### src/rtl/traffic_light_ctrl_param_pkg.sv
// Shared state encoding and lamp patterns for the parametrised NS/EW traffic-light controller.
// Lamp vectors are ordered {ns_g, ns_y, ns_r, ew_g, ew_y, ew_r}.
package traffic_pkg;

    typedef enum logic [2:0] {
        NS_GRN = 3'd0,
        NS_YEL = 3'd1,
        AR1    = 3'd2,
        EW_GRN = 3'd3,
        EW_YEL = 3'd4,
        AR2    = 3'd5,
        FLASH  = 3'd6
    } state_e;

    localparam logic [5:0] LAMP_NS_GRN  = 6'b100_001;
    localparam logic [5:0] LAMP_NS_YEL  = 6'b010_001;
    localparam logic [5:0] LAMP_ALL_RED = 6'b001_001;
    localparam logic [5:0] LAMP_EW_GRN  = 6'b001_100;
    localparam logic [5:0] LAMP_EW_YEL  = 6'b001_010;

    // The unused encoding decodes to all-red so a corrupted state never shows a green.
    function automatic logic [5:0] lamp_decode(state_e s, logic flash);
        case (s)
            NS_GRN:   return LAMP_NS_GRN;
            NS_YEL:   return LAMP_NS_YEL;
            AR1, AR2: return LAMP_ALL_RED;
            EW_GRN:   return LAMP_EW_GRN;
            EW_YEL:   return LAMP_EW_YEL;
            FLASH:    return {1'b0, flash, 1'b0, 1'b0, 1'b0, flash};
            default:  return LAMP_ALL_RED;
        endcase
    endfunction

endpackage

### src/rtl/traffic_light_ctrl_param_if.sv
// Signal bundle between the board switches/sensors, the lamp drivers and the debug display.
interface traffic_light_ctrl_param_if #(
    parameter int CNT_W = 8
);
    // req and night are plain levels sampled on every rising clock edge; there is no
    // valid/ready handshake, and all outputs are valid every cycle after reset.
    logic             req;
    logic             night;
    logic             ns_g;
    logic             ns_y;
    logic             ns_r;
    logic             ew_g;
    logic             ew_y;
    logic             ew_r;
    logic [2:0]       phase;
    logic [CNT_W-1:0] cnt;
    logic             req_pending;

    modport master (
        output req, night,
        input  ns_g, ns_y, ns_r, ew_g, ew_y, ew_r, phase, cnt, req_pending
    );

    modport slave (
        input  req, night,
        output ns_g, ns_y, ns_r, ew_g, ew_y, ew_r, phase, cnt, req_pending
    );

endinterface

### src/rtl/traffic_light_ctrl_param_phase_timer.sv
// Per-phase cycle counter: clears on request, flags the last cycle of a phase of length
// limit_i, and optionally parks on that last cycle instead of counting on.
module phase_timer #(
    parameter int CNT_W = 8
) (
    input  logic             clk,
    input  logic             rst,
    input  logic             clr_i,
    input  logic             sat_en_i,
    input  logic [CNT_W-1:0] limit_i,
    output logic [CNT_W-1:0] cnt_o,
    output logic             done_o
);

    localparam logic [CNT_W-1:0] ONE = {{(CNT_W-1){1'b0}}, 1'b1};

    logic [CNT_W-1:0] cnt_q;
    logic [CNT_W-1:0] cnt_d;

    assign done_o = (cnt_q == (limit_i - ONE));
    assign cnt_o  = cnt_q;

    always_comb begin
        cnt_d = cnt_q + ONE;
        if (clr_i) begin
            cnt_d = '0;
        end else if (sat_en_i && done_o) begin
            cnt_d = cnt_q;
        end
    end

    always_ff @(posedge clk) begin
        if (rst) begin
            cnt_q <= '0;
        end else begin
            cnt_q <= cnt_d;
        end
    end

endmodule

### src/rtl/traffic_light_ctrl_param.sv
// Two-road traffic-light controller: NS green rests until EW demand, all-red clearances
// between greens, and a night flashing mode entered from either clearance.
module traffic_light_ctrl_param
    import traffic_pkg::*;
#(
    parameter int CNT_W     = 8,
    parameter int NS_GREEN  = 6,
    parameter int NS_YELLOW = 2,
    parameter int EW_GREEN  = 3,
    parameter int EW_YELLOW = 2,
    parameter int ALL_RED   = 1,
    parameter int FLASH_DIV = 4
) (
    input logic                      clk,
    input logic                      rst,
    traffic_light_ctrl_param_if.slave bus
);

    localparam longint MAX_D = longint'(1) << CNT_W;

    if (NS_GREEN  < 1 || longint'(NS_GREEN)  >= MAX_D ||
        NS_YELLOW < 1 || longint'(NS_YELLOW) >= MAX_D ||
        EW_GREEN  < 1 || longint'(EW_GREEN)  >= MAX_D ||
        EW_YELLOW < 1 || longint'(EW_YELLOW) >= MAX_D ||
        ALL_RED   < 1 || longint'(ALL_RED)   >= MAX_D ||
        FLASH_DIV < 1 || longint'(FLASH_DIV) >= MAX_D) begin : g_bad_params
        $fatal(1, "traffic_light_ctrl_param: a phase duration is outside 1..2^CNT_W-1");
    end

    localparam logic [CNT_W-1:0] L_NS_GRN  = CNT_W'(NS_GREEN);
    localparam logic [CNT_W-1:0] L_NS_YEL  = CNT_W'(NS_YELLOW);
    localparam logic [CNT_W-1:0] L_EW_GRN  = CNT_W'(EW_GREEN);
    localparam logic [CNT_W-1:0] L_EW_YEL  = CNT_W'(EW_YELLOW);
    localparam logic [CNT_W-1:0] L_ALL_RED = CNT_W'(ALL_RED);
    localparam logic [CNT_W-1:0] L_FLASH   = CNT_W'(FLASH_DIV);

    state_e           state_q;
    state_e           state_d;
    logic             req_pending_q;
    logic             req_pending_d;
    logic             flash_q;
    logic             flash_d;
    logic [CNT_W-1:0] limit;
    logic [CNT_W-1:0] cnt;
    logic             done;
    logic             entering;
    logic             timer_clr;
    logic [5:0]       lamps;

    assign entering  = (state_d != state_q);
    // FLASH reuses the timer as a free-running divider, so each wrap also clears it.
    assign timer_clr = entering || ((state_q == FLASH) && done);

    always_comb begin
        case (state_q)
            NS_GRN:   limit = L_NS_GRN;
            NS_YEL:   limit = L_NS_YEL;
            AR1, AR2: limit = L_ALL_RED;
            EW_GRN:   limit = L_EW_GRN;
            EW_YEL:   limit = L_EW_YEL;
            default:  limit = L_FLASH;
        endcase
    end

    phase_timer #(.CNT_W(CNT_W)) u_timer (
        .clk      (clk),
        .rst      (rst),
        .clr_i    (timer_clr),
        .sat_en_i (state_q == NS_GRN),
        .limit_i  (limit),
        .cnt_o    (cnt),
        .done_o   (done)
    );

    always_ff @(posedge clk) begin
        if (rst) begin
            state_q       <= NS_GRN;
            req_pending_q <= 1'b0;
            flash_q       <= 1'b0;
        end else begin
            state_q       <= state_d;
            req_pending_q <= req_pending_d;
            flash_q       <= flash_d;
        end
    end

    always_comb begin
        state_d = state_q;
        case (state_q)
            NS_GRN: if (done && (req_pending_q || bus.night)) state_d = NS_YEL;
            NS_YEL: if (done) state_d = AR1;
            AR1:    if (done) state_d = bus.night ? FLASH : EW_GRN;
            EW_GRN: if (done) state_d = EW_YEL;
            EW_YEL: if (done) state_d = AR2;
            AR2:    if (done) state_d = bus.night ? FLASH : NS_GRN;
            FLASH:  if (done && !bus.night) state_d = AR2;
            default: state_d = NS_GRN;
        endcase
    end

    // Entering EW_GRN serves the demand, and that clear beats a request on the same edge.
    always_comb begin
        req_pending_d = req_pending_q;
        if (state_d == EW_GRN && state_q != EW_GRN) begin
            req_pending_d = 1'b0;
        end else if (bus.req && state_q != EW_GRN) begin
            req_pending_d = 1'b1;
        end
    end

    always_comb begin
        flash_d = flash_q;
        if (state_d == FLASH && state_q != FLASH) begin
            flash_d = 1'b1;
        end else if (state_q == FLASH && done) begin
            flash_d = ~flash_q;
        end
    end

    always_comb begin
        lamps = lamp_decode(state_q, flash_q);
        {bus.ns_g, bus.ns_y, bus.ns_r, bus.ew_g, bus.ew_y, bus.ew_r} = lamps;
        bus.phase       = state_q;
        bus.cnt         = cnt;
        bus.req_pending = req_pending_q;
    end

endmodule

### src/flat_wrapper.sv
// flat-port wrapper written by rule: the top's interface ports become plain ports
module traffic_light_ctrl_param_flat import traffic_pkg::*;
#(
    parameter int CNT_W     = 8,
    parameter int NS_GREEN  = 6,
    parameter int NS_YELLOW = 2,
    parameter int EW_GREEN  = 3,
    parameter int EW_YELLOW = 2,
    parameter int ALL_RED   = 1,
    parameter int FLASH_DIV = 4
)
  (clk, rst, bus_req, bus_night, bus_ns_g, bus_ns_y, bus_ns_r, bus_ew_g, bus_ew_y, bus_ew_r, bus_phase, bus_cnt, bus_req_pending);
  traffic_light_ctrl_param_if #(.CNT_W(CNT_W)) bus_i ();
  input logic clk;
  input logic rst;
  input wire logic [$bits(bus_i.req)-1:0] bus_req;
  input wire logic [$bits(bus_i.night)-1:0] bus_night;
  output wire logic [$bits(bus_i.ns_g)-1:0] bus_ns_g;
  output wire logic [$bits(bus_i.ns_y)-1:0] bus_ns_y;
  output wire logic [$bits(bus_i.ns_r)-1:0] bus_ns_r;
  output wire logic [$bits(bus_i.ew_g)-1:0] bus_ew_g;
  output wire logic [$bits(bus_i.ew_y)-1:0] bus_ew_y;
  output wire logic [$bits(bus_i.ew_r)-1:0] bus_ew_r;
  output wire logic [$bits(bus_i.phase)-1:0] bus_phase;
  output wire logic [$bits(bus_i.cnt)-1:0] bus_cnt;
  output wire logic [$bits(bus_i.req_pending)-1:0] bus_req_pending;
  assign bus_i.req = bus_req;
  assign bus_i.night = bus_night;
  assign bus_ns_g = bus_i.ns_g;
  assign bus_ns_y = bus_i.ns_y;
  assign bus_ns_r = bus_i.ns_r;
  assign bus_ew_g = bus_i.ew_g;
  assign bus_ew_y = bus_i.ew_y;
  assign bus_ew_r = bus_i.ew_r;
  assign bus_phase = bus_i.phase;
  assign bus_cnt = bus_i.cnt;
  assign bus_req_pending = bus_i.req_pending;
  traffic_light_ctrl_param #(.CNT_W(CNT_W), .NS_GREEN(NS_GREEN), .NS_YELLOW(NS_YELLOW), .EW_GREEN(EW_GREEN), .EW_YELLOW(EW_YELLOW), .ALL_RED(ALL_RED), .FLASH_DIV(FLASH_DIV)) u_core (.clk(clk), .rst(rst), .bus(bus_i));
endmodule
### config.mk
export PLATFORM = ihp-sg13g2
export DESIGN_NAME = traffic_light_ctrl_param_flat
export DESIGN_NICKNAME = d
export VERILOG_FILES = /design/src/rtl/traffic_light_ctrl_param_pkg.sv /design/src/rtl/traffic_light_ctrl_param_if.sv /design/src/rtl/traffic_light_ctrl_param_phase_timer.sv /design/src/rtl/traffic_light_ctrl_param.sv /design/src/flat_wrapper.sv
export SDC_FILE = /design/constraint.sdc
export NUM_CORES = 1
export LEC_CHECK = 0
export ABC_AREA = 0
export BUFFER_PORTS_ARGS = -buffer_cell sg13g2_buf_2
export CAP_MARGIN = 15
export CORE_AREA = 22 22 85 88
export CTS_CLUSTER_DIAMETER = 30
export CTS_CLUSTER_SIZE = 8
export DETAILED_ROUTE_END_ITERATION = 8
export DIE_AREA = 0 0 107 110
export PLACE_DENSITY = 0.72
export REMOVE_ABC_BUFFERS = 1
export SLEW_MARGIN = 40
export SYNTH_ARGS = -nofsm -noshare
export SYNTH_HDL_FRONTEND = slang
export SYNTH_SLANG_ARGS = --single-unit
### constraint.sdc
create_clock -name clk -period 1.75 [get_ports clk]
set_clock_uncertainty 0.1 [all_clocks]
set_input_delay 0.175 -clock clk [delete_from_list [all_inputs] [get_ports clk]]
set_output_delay 0.175 -clock clk [all_outputs]
set_load 0.005 [all_outputs]
# Yosys cells after proc, flatten, opt, wreduce, memory -nomap -nowiden
# Index checks and enable logic that the tools add are counted.
# totals
wordCells	49
register_bits	13
# op_classes
n_reduce_logical	16
n_addsub	2
n_mux	14
n_bitwise	1
n_eq_ne	12
# ops
operator	count
6-bit case mux with 5 select lines	1
3-bit two-way mux	9
3-bit case mux with 7 select lines	1
3-bit equality test, second input constant	4
3-bit case mux with 4 select lines	1
3-bit by 2-bit equality test with 1-bit output, second input constant	3
8-bit by 1-bit adder with 8-bit output, second input constant	1
8-bit equality test	1
2-bit OR reduction	4
1-bit logical AND	7
3-bit by 1-bit subtractor with 4-bit output, second input constant	1
3-bit by 1-bit equality test with 1-bit output, second input constant	1
3-bit logical NOT	1
3-bit by 2-bit inequality test with 1-bit output, second input constant	1
3-bit inequality test	1
3-bit inequality test, second input constant	1
1-bit logical OR	2
1-bit two-way mux	2
2-bit nonzero test	1
1-bit logical NOT	1
1-bit inverter	1

# Depth between registers and ports, before layout
# Gate-level depths: netlist of the first run.
# depth
depth_word	11
ltp_mapped	7
ltp_nobuf	5

# By module
# From an unflattened synthesis of the first run, not the netlist that was laid out.
# hier_totals
hier_cells	143
hier_area_um2	1992.2
# by_module_without_submodules
module	area_per_inst_um2	n_inst	seq_area_each_um2	cells_per_inst
phase_timer	1163.0	1	391.9	82
traffic_light_ctrl_param	829.2	1	244.9	61

# Worst setup path before layout of the first run
# Ideal clock, no wire load.
# synth_timing
path_type	flip-flop to flip-flop
start	register u_core.u_timer.cnt_q[4], in the netlist u_core.u_timer.cnt_o[4]
end	register u_core.u_timer.cnt_q[0], in the netlist u_core.u_timer.cnt_o[0]
synth_period_minus_slack_ps	1306
setup_slack_ps	444
setup_time_ps	146
arrival_ps	1060
stages_incl_launch_ff	8
cell_sequence	dfrbpq_1 > nor4_1 > and2_1 > buf_2 > nand3_1 > buf_2 > o21ai_1 > a221oi_1
# synth_between
elab_chain_len	7
elab_cells_between_ends	16
# synth_lines
element	line	source
start, declared	traffic_light_ctrl_param_phase_timer.sv:17	logic [CNT_W-1:0] cnt_q;
start signal, assigned	traffic_light_ctrl_param_phase_timer.sv:36	cnt_q <= cnt_d;
8-bit equality test *	traffic_light_ctrl_param_phase_timer.sv:20	assign done_o = (cnt_q == (limit_i - ONE));
1-bit logical AND (on tied branches)	traffic_light_ctrl_param.sv:96, traffic_light_ctrl_param.sv:90	
3-bit two-way mux (on tied branches)	traffic_light_ctrl_param.sv:96, traffic_light_ctrl_param.sv:90	
3-bit case mux with 7 select lines	traffic_light_ctrl_param.sv:89	case (state_q)
3-bit inequality test	traffic_light_ctrl_param.sv:50	assign entering = (state_d != state_q);
1-bit logical OR	traffic_light_ctrl_param.sv:52	assign timer_clr = entering || ((state_q == FLASH) && done);
2-bit OR reduction (no line)	--	
# Every way passes the cells marked *; elsewhere a longest branch is shown, timed or not.
# A chain may end at the register's enable or synchronous reset.

# Worst setup path in the final report of the first run
# layout_timing
start	register u_core.state_q[2], in the netlist u_core.bus.phase[2]
end	register u_core.u_timer.cnt_q[2], in the netlist u_core.u_timer.cnt_o[2]
# layout_between
elab_chain_len	11
elab_cells_between_ends	27
# layout_lines
element	line	source
start, declared	traffic_light_ctrl_param.sv:37	state_e state_q;
start signal, assigned	traffic_light_ctrl_param.sv:81	state_q <= state_d;
3-bit by 2-bit equality test with 1-bit output (tied with other cells)	traffic_light_ctrl_param.sv:55, traffic_light_ctrl_param.sv:89	
2-bit OR reduction (on tied branches)	--	
3-bit case mux with 4 select lines	traffic_light_ctrl_param.sv:55	case (state_q)
3-bit by 1-bit subtractor with 4-bit output	traffic_light_ctrl_param_phase_timer.sv:20	
8-bit equality test	traffic_light_ctrl_param_phase_timer.sv:20	
1-bit logical AND (on tied branches)	traffic_light_ctrl_param.sv:96, traffic_light_ctrl_param.sv:90	
3-bit two-way mux (on tied branches)	traffic_light_ctrl_param.sv:96, traffic_light_ctrl_param.sv:90	
3-bit case mux with 7 select lines	traffic_light_ctrl_param.sv:89	
3-bit inequality test	traffic_light_ctrl_param.sv:50	
1-bit logical OR	traffic_light_ctrl_param.sv:52	
2-bit OR reduction (no line)	--	
# Several ways; a longest one is shown, not always the timed one.

==> parameters.txt, run 1 <==
Parameter                              Value

STA
  Slew at the pin with the worst max-slew slack    0.3252 ns
  Final hold vios    0
  Worst relative slew slack    about 87%
  Max-slew violation count    0
  Fin crit period    1.495 ns
  Post-route fraction of the period consumed by the critical path    between 80% and 90%
  Pins over their fanout limit    0
  Setup_tns    0 ns
  Achievable frequency    ~0.67 GHz
  RSZ-0062 raised after global routing    false
  Number of setup violations in the final report    0

Die
  # Taps    0
  Floorplan die area    between 10000 and 15000 um2
  I/O pins    22
  Chip Width    between 100 and 150 um
  Core Area    4041 um2
  Effective utilization at floorplan    46.07%
  Die Y-Extent    between 100 and 150 um
  Number of placement rows    17

Routing
  Wirelength per Cell    ~21 um
  Number of detailed-route iterations in the first pass    4
  Iteration-0 DRC count of the detailed router    around 110
  Remaining antenna violation count    0
  Total via count after detailed routing    ~1100
  Routed wire length    ~3800 um
  Drt via density    approximately 6.0
  Number of remaining DRC errors    0

Logic synthesis
  Area share of xor/xnor cells in the synthesized design    7.018%
  Number of library cell types mapped by synthesis    27
  Sequential element share of the synthesized area    34.21%
  Post-synthesis register bit count    13
  Warnings from Yosys    1
  Combinational family with the most area after synthesis    simple AND/OR/NAND/NOR gates
  Top FF cell, synth    sg13g2_dfrbpq_1
  Mux cell area share after synthesis    0%
  Synthesized area    between 1500 and 2000 um2
  Simple logic cell fraction of the synthesized area    between 30% and 40%
  Syn_area_per_cell    12.93 um2
  Cell count after synthesis    between 100 and 150
  Share of the synthesized area in compound gates (AO/OA/AOI/OAI)    roughly 14%

Global routing
  First-pass GRT wire length    roughly 6200 um
  Number of global-route vias before repair    approximately 1100
  Total routing usage reported by global routing    4.726%
  Maximum number of pins on one net before global-route repair    9
  Number of antenna violations at the first check in global routing    0
  Overall overflow remaining after global route    0

Setup path
  Cell with the largest stage delay on the worst path    sg13g2_o21ai_1
  Data required time at the worst endpoint    roughly 1.7 ns
  Kind of critical path    reg -> reg
  Worst path cell trace    buf_1, o21ai_1, nand3_1, and3_1, o21ai_1, a221oi_1
  Critical path data arrival time    about 1.4 ns
  Biggest fanout along the worst timing path    8
  Kind of launch point of the worst setup path    register
  Most numerous cell on the critical path    sg13g2_o21ai_1
  Delay of the slowest critical-path stage    approximately 0.31 ns
  Count of buffering cells on the critical path with inverters included    1
  Critical path capture point type    register
  CP top delay family    compound AO/OA/AOI/OAI gates

Layout
  Fill cells    approximately 270
  Antenna cells    0
  Final Cell Area    between 2000 and 2500 um2
  Total number of nets in the final design    around 190
  Layout-stage area growth over the synthesis result    15.01%
  Share of layout cells above drive strength 1    between 10% and 20%

CTS
  Clock transition at path regs    about 0.080 ns
  Number of hold-repair buffers added at the cts stage    0
  H-tree depth    1
  Number of CTS-inserted buffers    3
  TritonCTS clock tree    done
  Clock insertion delay at the later pin of the skew report    between 0.15 and 0.2 ns
  Buffers from clock root to sink, at most    2
  Post-CTS setup buffers    0
  Library cell used as clock root buffer    sg13g2_buf_2
  Resize count post-CTS    0
  Number of sinks driven by the clock tree    13

Power
  Reported leakage power    ~120 nW
  Power per unit of standard cell area    452.1 nW/um2
  Worst VDD drop    3023 uV

Job
  Number of max-capacitance violations reported    0

Placement
  Dpl cell area    ~2100 um2
  Final weighted congestion in routability-driven placement    ~0.5
  Post-detail-place hpwl    roughly 3200 um
  Count of buffers from port buffering    21

Status
  Run status    finished, final reports clean

Min path
  Classification of the worst-slack hold path    in -> reg
[final timing paths]
check / from / endpoint / slack [ns] / cells past startpoint
worst max-delay path: u_core.bus.phase[2] / u_core.u_timer.cnt_o[2] / 0.26 / 6
worst min-delay path: rst / u_core.flash_q / 0.06 / 2
worst max register to register: u_core.bus.phase[2] / u_core.u_timer.cnt_o[2] / 0.26 / 6
worst min register to register: u_core.flash_q / u_core.flash_q / 0.23 / 2
[worst register-to-register path, stage by stage (launching register included)]
cell and delay [ns]:
sg13g2_dfrbpq_1 0.24, sg13g2_buf_1 0.15, sg13g2_o21ai_1 0.11, sg13g2_nand3_1 0.11, sg13g2_and3_1 0.18, sg13g2_o21ai_1 0.31
sg13g2_a221oi_1 0.16
[synthesized netlist by cell type (2+ instances only)]
cell / instances / share of area (%)
sg13g2_nor2_1: 17 / 6.6
sg13g2_dfrbpq_1: 13 / 34
sg13g2_nand3_1: 12 / 5.8
sg13g2_o21ai_1: 12 / 5.8
sg13g2_nand2_1: 11 / 4.3
sg13g2_a21oi_1: 10 / 4.9
sg13g2_inv_1: 8 / 2.3
sg13g2_nand2b_1: 6 / 2.9
sg13g2_or2_1: 6 / 2.9
sg13g2_nor4_1: 5 / 2.9
sg13g2_xnor2_1: 5 / 3.9
sg13g2_and2_1: 4 / 1.9
sg13g2_buf_1: 4 / 1.6
sg13g2_buf_2: 4 / 1.9
sg13g2_nand4_1: 4 / 2.3
sg13g2_nor3_1: 4 / 1.9
sg13g2_xor2_1: 4 / 3.1
sg13g2_a221oi_1: 3 / 2.3
sg13g2_and3_1: 2 / 1.4
sg13g2_nand3b_1: 2 / 1.4
sg13g2_nor2b_1: 2 / 0.97
[per-stage QoR]
stage / util (%) / power [mW] / cells / hold slack, ns / worst slack [ns]
3_5_place_dp: 52.18 / 0.8719 / 177 / 0.2119 / 0.2877
4_1_cts: 52.99 / 0.9674 / 181 / 0.05218 / 0.2592
6_report: 52.99 / 0.9680 / 181 / 0.05825 / 0.2554
3_3_place_gp: 52.18 / 0.8639 / 177 / 0.1997 / 0.3378
5_1_grt: 52.99 / 1.029 / 181 / 0.04855 / 0.1603
2_1_floorplan: - / 0.7413 / 146 / 0.1308 / 0.2774
[power by group]
part           total [mW]  internal (mW)  switching (mW)
Clock              0.0996         0.0363          0.0631
Combinational       0.359          0.145           0.215
Sequential          0.509          0.461          0.0480
Total               0.968          0.642           0.326
[layout make-up]
class / instances / area [um2] / area share [%]
clock inverter: 1 / 5.443 / 0.2542
sequential: 13 / 636.9 / 29.75
multi-input combinational: 112 / 1070 / 50.00
timing repair buffer: 31 / 263.1 / 12.29
tie: 13 / 94.35 / 4.407
clock buffer: 3 / 27.22 / 1.271
inverter: 8 / 43.55 / 2.034
[logic make-up after synthesis]
kind of cell | count (synthesis)
AND/OR/NAND/NOR | 76
AO/OA/AOI/OAI | 27
buffers and inverters | 18
flip-flops | 13
XOR/XNOR | 9
other | 1
[cells in the final DEF (no fill, tap or decap), drive strengths merged]
cell	instances
nand4	4
nor3	4
nand3b	2
a221oi	3
nand2	11
o21ai	12
a21oi	10
and2	4
xor2	4
nand2b	6
nand3	12
or3	1
tiehi	13
xnor2	5
nor2b	2
or2	6
buf	34
nor2	17
a22oi	1
a21o	1
inv	9
and3	2
dfrbpq	13
nor4	5
[flip-flops by register name, indices dropped and copies added (netlist names)]
signal / count
u_core.bus.phase: 3
u_core.flash_q: 1
u_core.bus.req_pending: 1
u_core.u_timer.cnt_o: 8
[per-layer routing]
metal,up-vias,routed length (um),track usage [%]
Metal1,562,-,-
Metal2,495,1976,12.34
Metal3,32,1712,7.134
Metal4,0,131,0
Metal5,-,0,0
Power figures use the tool's default switching activity.
==> run 2: changes to the inputs <==
--- a/config.mk
+++ b/config.mk
@@ -9,11 +9,13 @@
 export BUFFER_PORTS_ARGS = -buffer_cell sg13g2_buf_2
 export CAP_MARGIN = 15
 export CORE_AREA = 22 22 85 88
+export CTS_BUF_LIST = sg13g2_buf_16
 export CTS_CLUSTER_DIAMETER = 30
 export CTS_CLUSTER_SIZE = 8
 export DETAILED_ROUTE_END_ITERATION = 8
 export DIE_AREA = 0 0 107 110
 export PLACE_DENSITY = 0.72
+export RECOVER_POWER = 100
 export REMOVE_ABC_BUFFERS = 1
 export SLEW_MARGIN = 40
 export SYNTH_ARGS = -nofsm -noshare
==> parameters.txt, run 2 (synthesized netlist as in run 1, its figures left out) <==
Parameter                              Value

Status
  Run status    finished, final reports clean

CTS
  Number of hold-repair buffers added at the cts stage    0
  H-tree depth    1
  TritonCTS clock tree    done
  Clock transition at path regs    roughly 0.02 ns
  Post-CTS setup buffers    0
  Library cell used as clock root buffer    sg13g2_buf_16
  Number of CTS-inserted buffers    3
  Buffers from clock root to sink, at most    2
  Clock insertion delay at the later pin of the skew report    between 0.1 and 0.15 ns
  Resize count post-CTS    0
  Number of sinks driven by the clock tree    13

Layout
  Max FFs per register    8
  Total number of nets in the final design    186
  Fill cells    260
  Top library cells by usage in the layout, fill and taps aside    sg13g2_buf_1 (28), sg13g2_nor2_1 (17), sg13g2_dfrbpq_1 (13), sg13g2_tiehi (13)
  Core Util, Final    between 50% and 60%
  Antenna cells    0
  Share of layout cells above drive strength 1    ~3.3%
  Most common cell after layout, fill and taps aside    sg13g2_buf_1
  Layout-stage area growth over the synthesis result    19.10%

Power
  Worst VDD drop    just over 3000 uV
  Power per unit of standard cell area    about 540 nW/um2
  PnR Total Power    roughly 1.2 mW
  Reported leakage power    around 120 nW

Die
  Die Y-Extent    around 110 um
  Number of placement rows    17
  I/O pins    22
  Core Area    about 4000 um2
  Floorplan die area    11770 um2
  # Taps    0
  Chip Width    around 110 um
  Effective utilization at floorplan    46.07%

Placement
  Final weighted congestion in routability-driven placement    just over 0.5
  Count of buffers from port buffering    21
  Post-detail-place hpwl    3166 um

STA
  Slew at the pin with the worst max-slew slack    0.3271 ns
  Fin crit period    around 1.5 ns
  Achievable frequency    ~0.67 GHz
  RSZ-0062 raised after global routing    false
  Pins over their fanout limit    0
  Post-route fraction of the period consumed by the critical path    roughly 85%
  Worst relative slew slack    between 80 and 90%
  Max-slew violation count    0
  Final hold vios    0
  Number of setup violations in the final report    0
  Setup_tns    0 ns

Setup path
  Delay of the slowest critical-path stage    roughly 0.31 ns
  Worst R2R Setup Slack    about 0.26 ns
  Kind of critical path    reg -> reg
  Biggest fanout along the worst timing path    8
  Kind of launch point of the worst setup path    register
  Critical path data arrival time    1.36 ns
  Worst path cell trace    or3_1, or2_1, and3_1, o21ai_1, a221oi_1
  Data required time at the worst endpoint    1.62 ns
  Worst reg-to-reg path cell count    5
  Critical path capture point type    register
  RR Endpoint    u_core.u_timer.cnt_o[2]
  Cell with the largest stage delay on the worst path    sg13g2_o21ai_1
  R2R Path Start    u_core.bus.phase[0]

Routing
  Remaining antenna violation count    0
  Number of detailed-route iterations in the first pass    4
  Drt via density    between 6 and 7
  Wirelength per Cell    roughly 21 um
  Number of remaining DRC errors    0
  Total via count after detailed routing    between 1000 and 1500
  Iteration-0 DRC count of the detailed router    89
  Routed wire length    about 3800 um

Global routing
  Global-route track usage on Metal2    between 10% and 20%
  Metal3 Usage GRT    under 10%
  GR Util Metal4    0%
  Most Crowded Layer GR    Metal2
  Number of antenna violations at the first check in global routing    0
  First-pass GRT wire length    about 6300 um
  Overall overflow remaining after global route    0
  Number of global-route vias before repair    between 1000 and 1500
  Maximum number of pins on one net before global-route repair    9
  Total routing usage reported by global routing    4.789%

Min path
  Classification of the worst-slack hold path    in -> reg
  Worst hold path endpoint    u_core.flash_q
  Min-delay src    rst
  WHS Path Cells    2

Job
  Number of max-capacitance violations reported    0
-- run 2: area by class of cell --
class                           count  area [um2]  share of cell area (%)
Clock inverter                      1       5.443                  0.2455
Inverter                            8       43.55                   1.964
Clock buffer                        3       136.1                   6.137
Sequential cell                    13       636.9                   28.72
Multi-Input combinational cell    112        1070                   48.28
Timing Repair Buffer               31       230.4                   10.39
Tie cell                           13       94.35                   4.255
-- run 2: stage by stage --
stage / hold WS [ns] / setup slack, ns / area (um2) / instances
6_report: 0.1155 / 0.2608 / 2217 / 181
5_1_grt: 0.1177 / 0.1763 / 2217 / 181
4_1_cts: 0.1129 / 0.2689 / 2250 / 181
3_5_place_dp: 0.2119 / 0.2877 / 2108 / 177
3_3_place_gp: 0.1997 / 0.3378 / 2108 / 177
2_1_floorplan: 0.1308 / 0.2774 / 1845 / 146
-- run 2: layer usage --
metal,vias to the layer above,wire (um)
Metal5,-,0
Metal4,0,141
Metal3,39,1735
Metal2,501,1945
Metal1,565,-
-- run 2: worst max-delay path: cells and delay by family (launching register included) --
kind             cells  cell delay, ns
AND/OR/NAND/NOR      3            0.53
flip-flops           1            0.23
AO/OA/AOI/OAI        2            0.47
-- run 2: power by group --
group          switching, mW  internal, mW
Combinational          0.213         0.133
Clock                 0.0905         0.251
Sequential            0.0475         0.468
-- run 2: worst max-delay path by stage --
stage	slack, ns	cells past startpoint	start	endpoint
final	0.26	5	u_core.bus.phase[0]	u_core.u_timer.cnt_o[2]
after global routing	0.18	6	u_core.bus.phase[2]	u_core.u_timer.cnt_o[2]
after CTS	0.27	5	u_core.bus.phase[0]	u_core.u_timer.cnt_o[2]
after detailed placement	0.29	5	u_core.bus.phase[0]	u_core.u_timer.cnt_o[2]
after global placement	0.34	5	u_core.bus.phase[0]	u_core.u_timer.cnt_o[0]
after floorplan	0.28	5	u_core.bus.phase[1]	u_core.u_timer.cnt_o[0]
==> run 3: changes to the inputs <==
--- a/config.mk
+++ b/config.mk
@@ -14,6 +14,7 @@
 export CTS_CLUSTER_SIZE = 8
 export DETAILED_ROUTE_END_ITERATION = 8
 export DIE_AREA = 0 0 107 110
+export MAX_ROUTING_LAYER = Metal4
 export PLACE_DENSITY = 0.72
 export RECOVER_POWER = 100
 export REMOVE_ABC_BUFFERS = 1
==> constraint.sdc (replaced) <==
create_clock -name clk -period 1.7 [get_ports clk]
set_clock_uncertainty 0.1 [all_clocks]
set_input_delay 0.17 -clock clk [delete_from_list [all_inputs] [get_ports clk]]
set_output_delay 0.17 -clock clk [all_outputs]
set_load 0.005 [all_outputs]
==> parameters.txt, run 3 (synthesized netlist as in run 1, its figures left out) <==
Parameter                              Value

Status
  Run status    finished, final reports clean

STA
  Final hold vios    0
  Worst relative slew slack    just under 90%
  Post-route fraction of the period consumed by the critical path    between 80% and 90%
  Fin crit period    between 1.5 and 2 ns
  Achievable frequency    0.6633 GHz
  Pins over their fanout limit    0
  Slew at the pin with the worst max-slew slack    around 0.32 ns
  Number of setup violations in the final report    0
  Max-slew violation count    0
  Setup_tns    0 ns
  RSZ-0062 raised after global routing    false

Layout
  Total number of nets in the final design    roughly 190
  Most common cell after layout, fill and taps aside    sg13g2_buf_1
  Top library cells by usage in the layout, fill and taps aside    sg13g2_buf_1 (27), sg13g2_nor2_1 (17), sg13g2_dfrbpq_1 (13), sg13g2_tiehi (13)
  Antenna cells    0
  Multi-input logic area    ~1100 um2
  Fill cells    255
  Max FFs per register    8
  Share of layout cells above drive strength 1    under 10%
  Area taken by flip-flops and latches    ~640 um2
  Final Cell Area    between 2000 and 2500 um2
  Layout-stage area growth over the synthesis result    18.71%

Die
  # Taps    0
  Effective utilization at floorplan    between 40% and 50%
  Chip Width    ~110 um
  Core Area    4041 um2
  I/O pins    22
  Floorplan die area    between 10000 and 15000 um2
  Number of placement rows    17
  Die Y-Extent    110 um

Min path
  Classification of the worst-slack hold path    in -> reg
  Min-delay src    rst
  Worst hold path endpoint    u_core.flash_q
  WHS Path Cells    2

CTS
  Library cell used as clock root buffer    sg13g2_buf_16
  Number of CTS-inserted buffers    3
  Number of sinks driven by the clock tree    13
  Resize count post-CTS    0
  Clock transition at path regs    around 0.020 ns
  Buffers from clock root to sink, at most    2
  Clock insertion delay at the later pin of the skew report    0.12 ns
  Post-CTS setup buffers    0
  TritonCTS clock tree    done
  Number of hold-repair buffers added at the cts stage    0
  H-tree depth    1

Setup path
  Worst reg-to-reg path cell count    6
  R2R Path Start    u_core.bus.phase[2]
  Worst path cell trace    buf_1, o21ai_1, nand3_1, and3_1, o21ai_1, a221oi_1
  Critical path capture point type    register
  Kind of launch point of the worst setup path    register
  Worst R2R Setup Slack    between 0.15 and 0.2 ns
  Data required time at the worst endpoint    between 1.5 and 2 ns
  Critical path data arrival time    1.38 ns
  RR Endpoint    u_core.u_timer.cnt_o[0]
  Delay of the slowest critical-path stage    around 0.31 ns
  Most numerous cell on the critical path    sg13g2_o21ai_1
  Biggest fanout along the worst timing path    8
  Cell with the largest stage delay on the worst path    sg13g2_o21ai_1
  Kind of critical path    reg -> reg

Global routing
  Maximum number of pins on one net before global-route repair    9
  Number of global-route vias before repair    about 1100
  Overall overflow remaining after global route    0
  First-pass GRT wire length    approximately 7000 um
  Number of antenna violations at the first check in global routing    0
  Total routing usage reported by global routing    between 7 and 8%

Routing
  Remaining antenna violation count    0
  Wirelength per Cell    23.51 um
  Total via count after detailed routing    1116
  Top routing layer in use    Metal4
  Routed wire length    4231 um
  Detailed-routing wirelength on Metal2    2254 um
  Iteration-0 DRC count of the detailed router    between 90 and 100
  Drt via density    ~6.2
  Total length of routed Metal4 wires    196 um
  Metal3 routed wirelength    between 1500 and 2000 um
  Number of detailed-route iterations in the first pass    4
  Number of remaining DRC errors    0

Placement
  Count of buffers from port buffering    21
  Final weighted congestion in routability-driven placement    approximately 0.65
  Dpl cell area    between 2000 and 2500 um2
  Post-detail-place hpwl    3454 um

Power
  Reported leakage power    around 120 nW
  Power per unit of standard cell area    563.5 nW/um2
  Worst VDD drop    just under 8000 uV

Job
  Number of max-capacitance violations reported    0
run 3: cell count changes in the layout (fill, tap and decap cells not counted), sizes merged:
cell	before	now
buf	34	33
run 3: layer usage:
metal   GRT usage [%]  vias to the layer above
Metal5              -                        -
Metal4         0.2042                        0
Metal3          7.611                       35
Metal2          14.83                      519
Metal1              -                      562
run 3: worst max-delay path by stage:
stage                         from  cells past startpoint                      end  slack [ns]
2_1_floorplan  u_core.bus.phase[1]                      5  u_core.u_timer.cnt_o[0]        0.23
3_3_place_gp   u_core.bus.phase[1]                      5  u_core.u_timer.cnt_o[2]        0.29
3_5_place_dp   u_core.bus.phase[2]                      6  u_core.u_timer.cnt_o[0]        0.22
4_1_cts        u_core.bus.phase[2]                      6  u_core.u_timer.cnt_o[0]        0.20
5_1_grt        u_core.bus.phase[2]                      6  u_core.u_timer.cnt_o[4]        0.07
6_report       u_core.bus.phase[2]                      6  u_core.u_timer.cnt_o[0]        0.19
run 3: cell type report:
| class | count | area share, % |
|---|---|---|
| tie cells | 13 | 4.269 |
| clock inverters | 1 | 0.2463 |
| multi-input cells | 112 | 48.44 |
| inverters | 8 | 1.970 |
| clock buffers | 3 | 6.158 |
| flip-flops and latches | 13 | 28.82 |
| repair buffers | 30 | 10.10 |
run 3: per-stage QoR:
step                      utilization, %  power [mW]  setup slack, ns  hold WS (ns)  std cells
after floorplan                        -      0.7631           0.2274        0.1258        146
after global placement             52.00      0.8902           0.2879        0.2035        176
after detailed placement           52.00      0.9036           0.2244        0.1989        176
after CTS                          55.50       1.262           0.1982        0.1054        180
after global routing               54.69       1.322          0.06642        0.1126        180
final                              54.69       1.245           0.1923        0.1159        180
run 3: where the power goes:
part / switching (mW) / total (mW) / internal (mW)
combinational: 0.225 / 0.362 / 0.137
clock: 0.0952 / 0.354 / 0.259
sequential: 0.0477 / 0.529 / 0.481
run 3: critical path: cells and delay by family, from the launching register on:
family / cells / cell delay (ns)
AO/OA/AOI/OAI: 3 / 0.58
AND/OR/NAND/NOR: 2 / 0.31
flip-flops: 1 / 0.23
buffers and inverters: 1 / 0.15
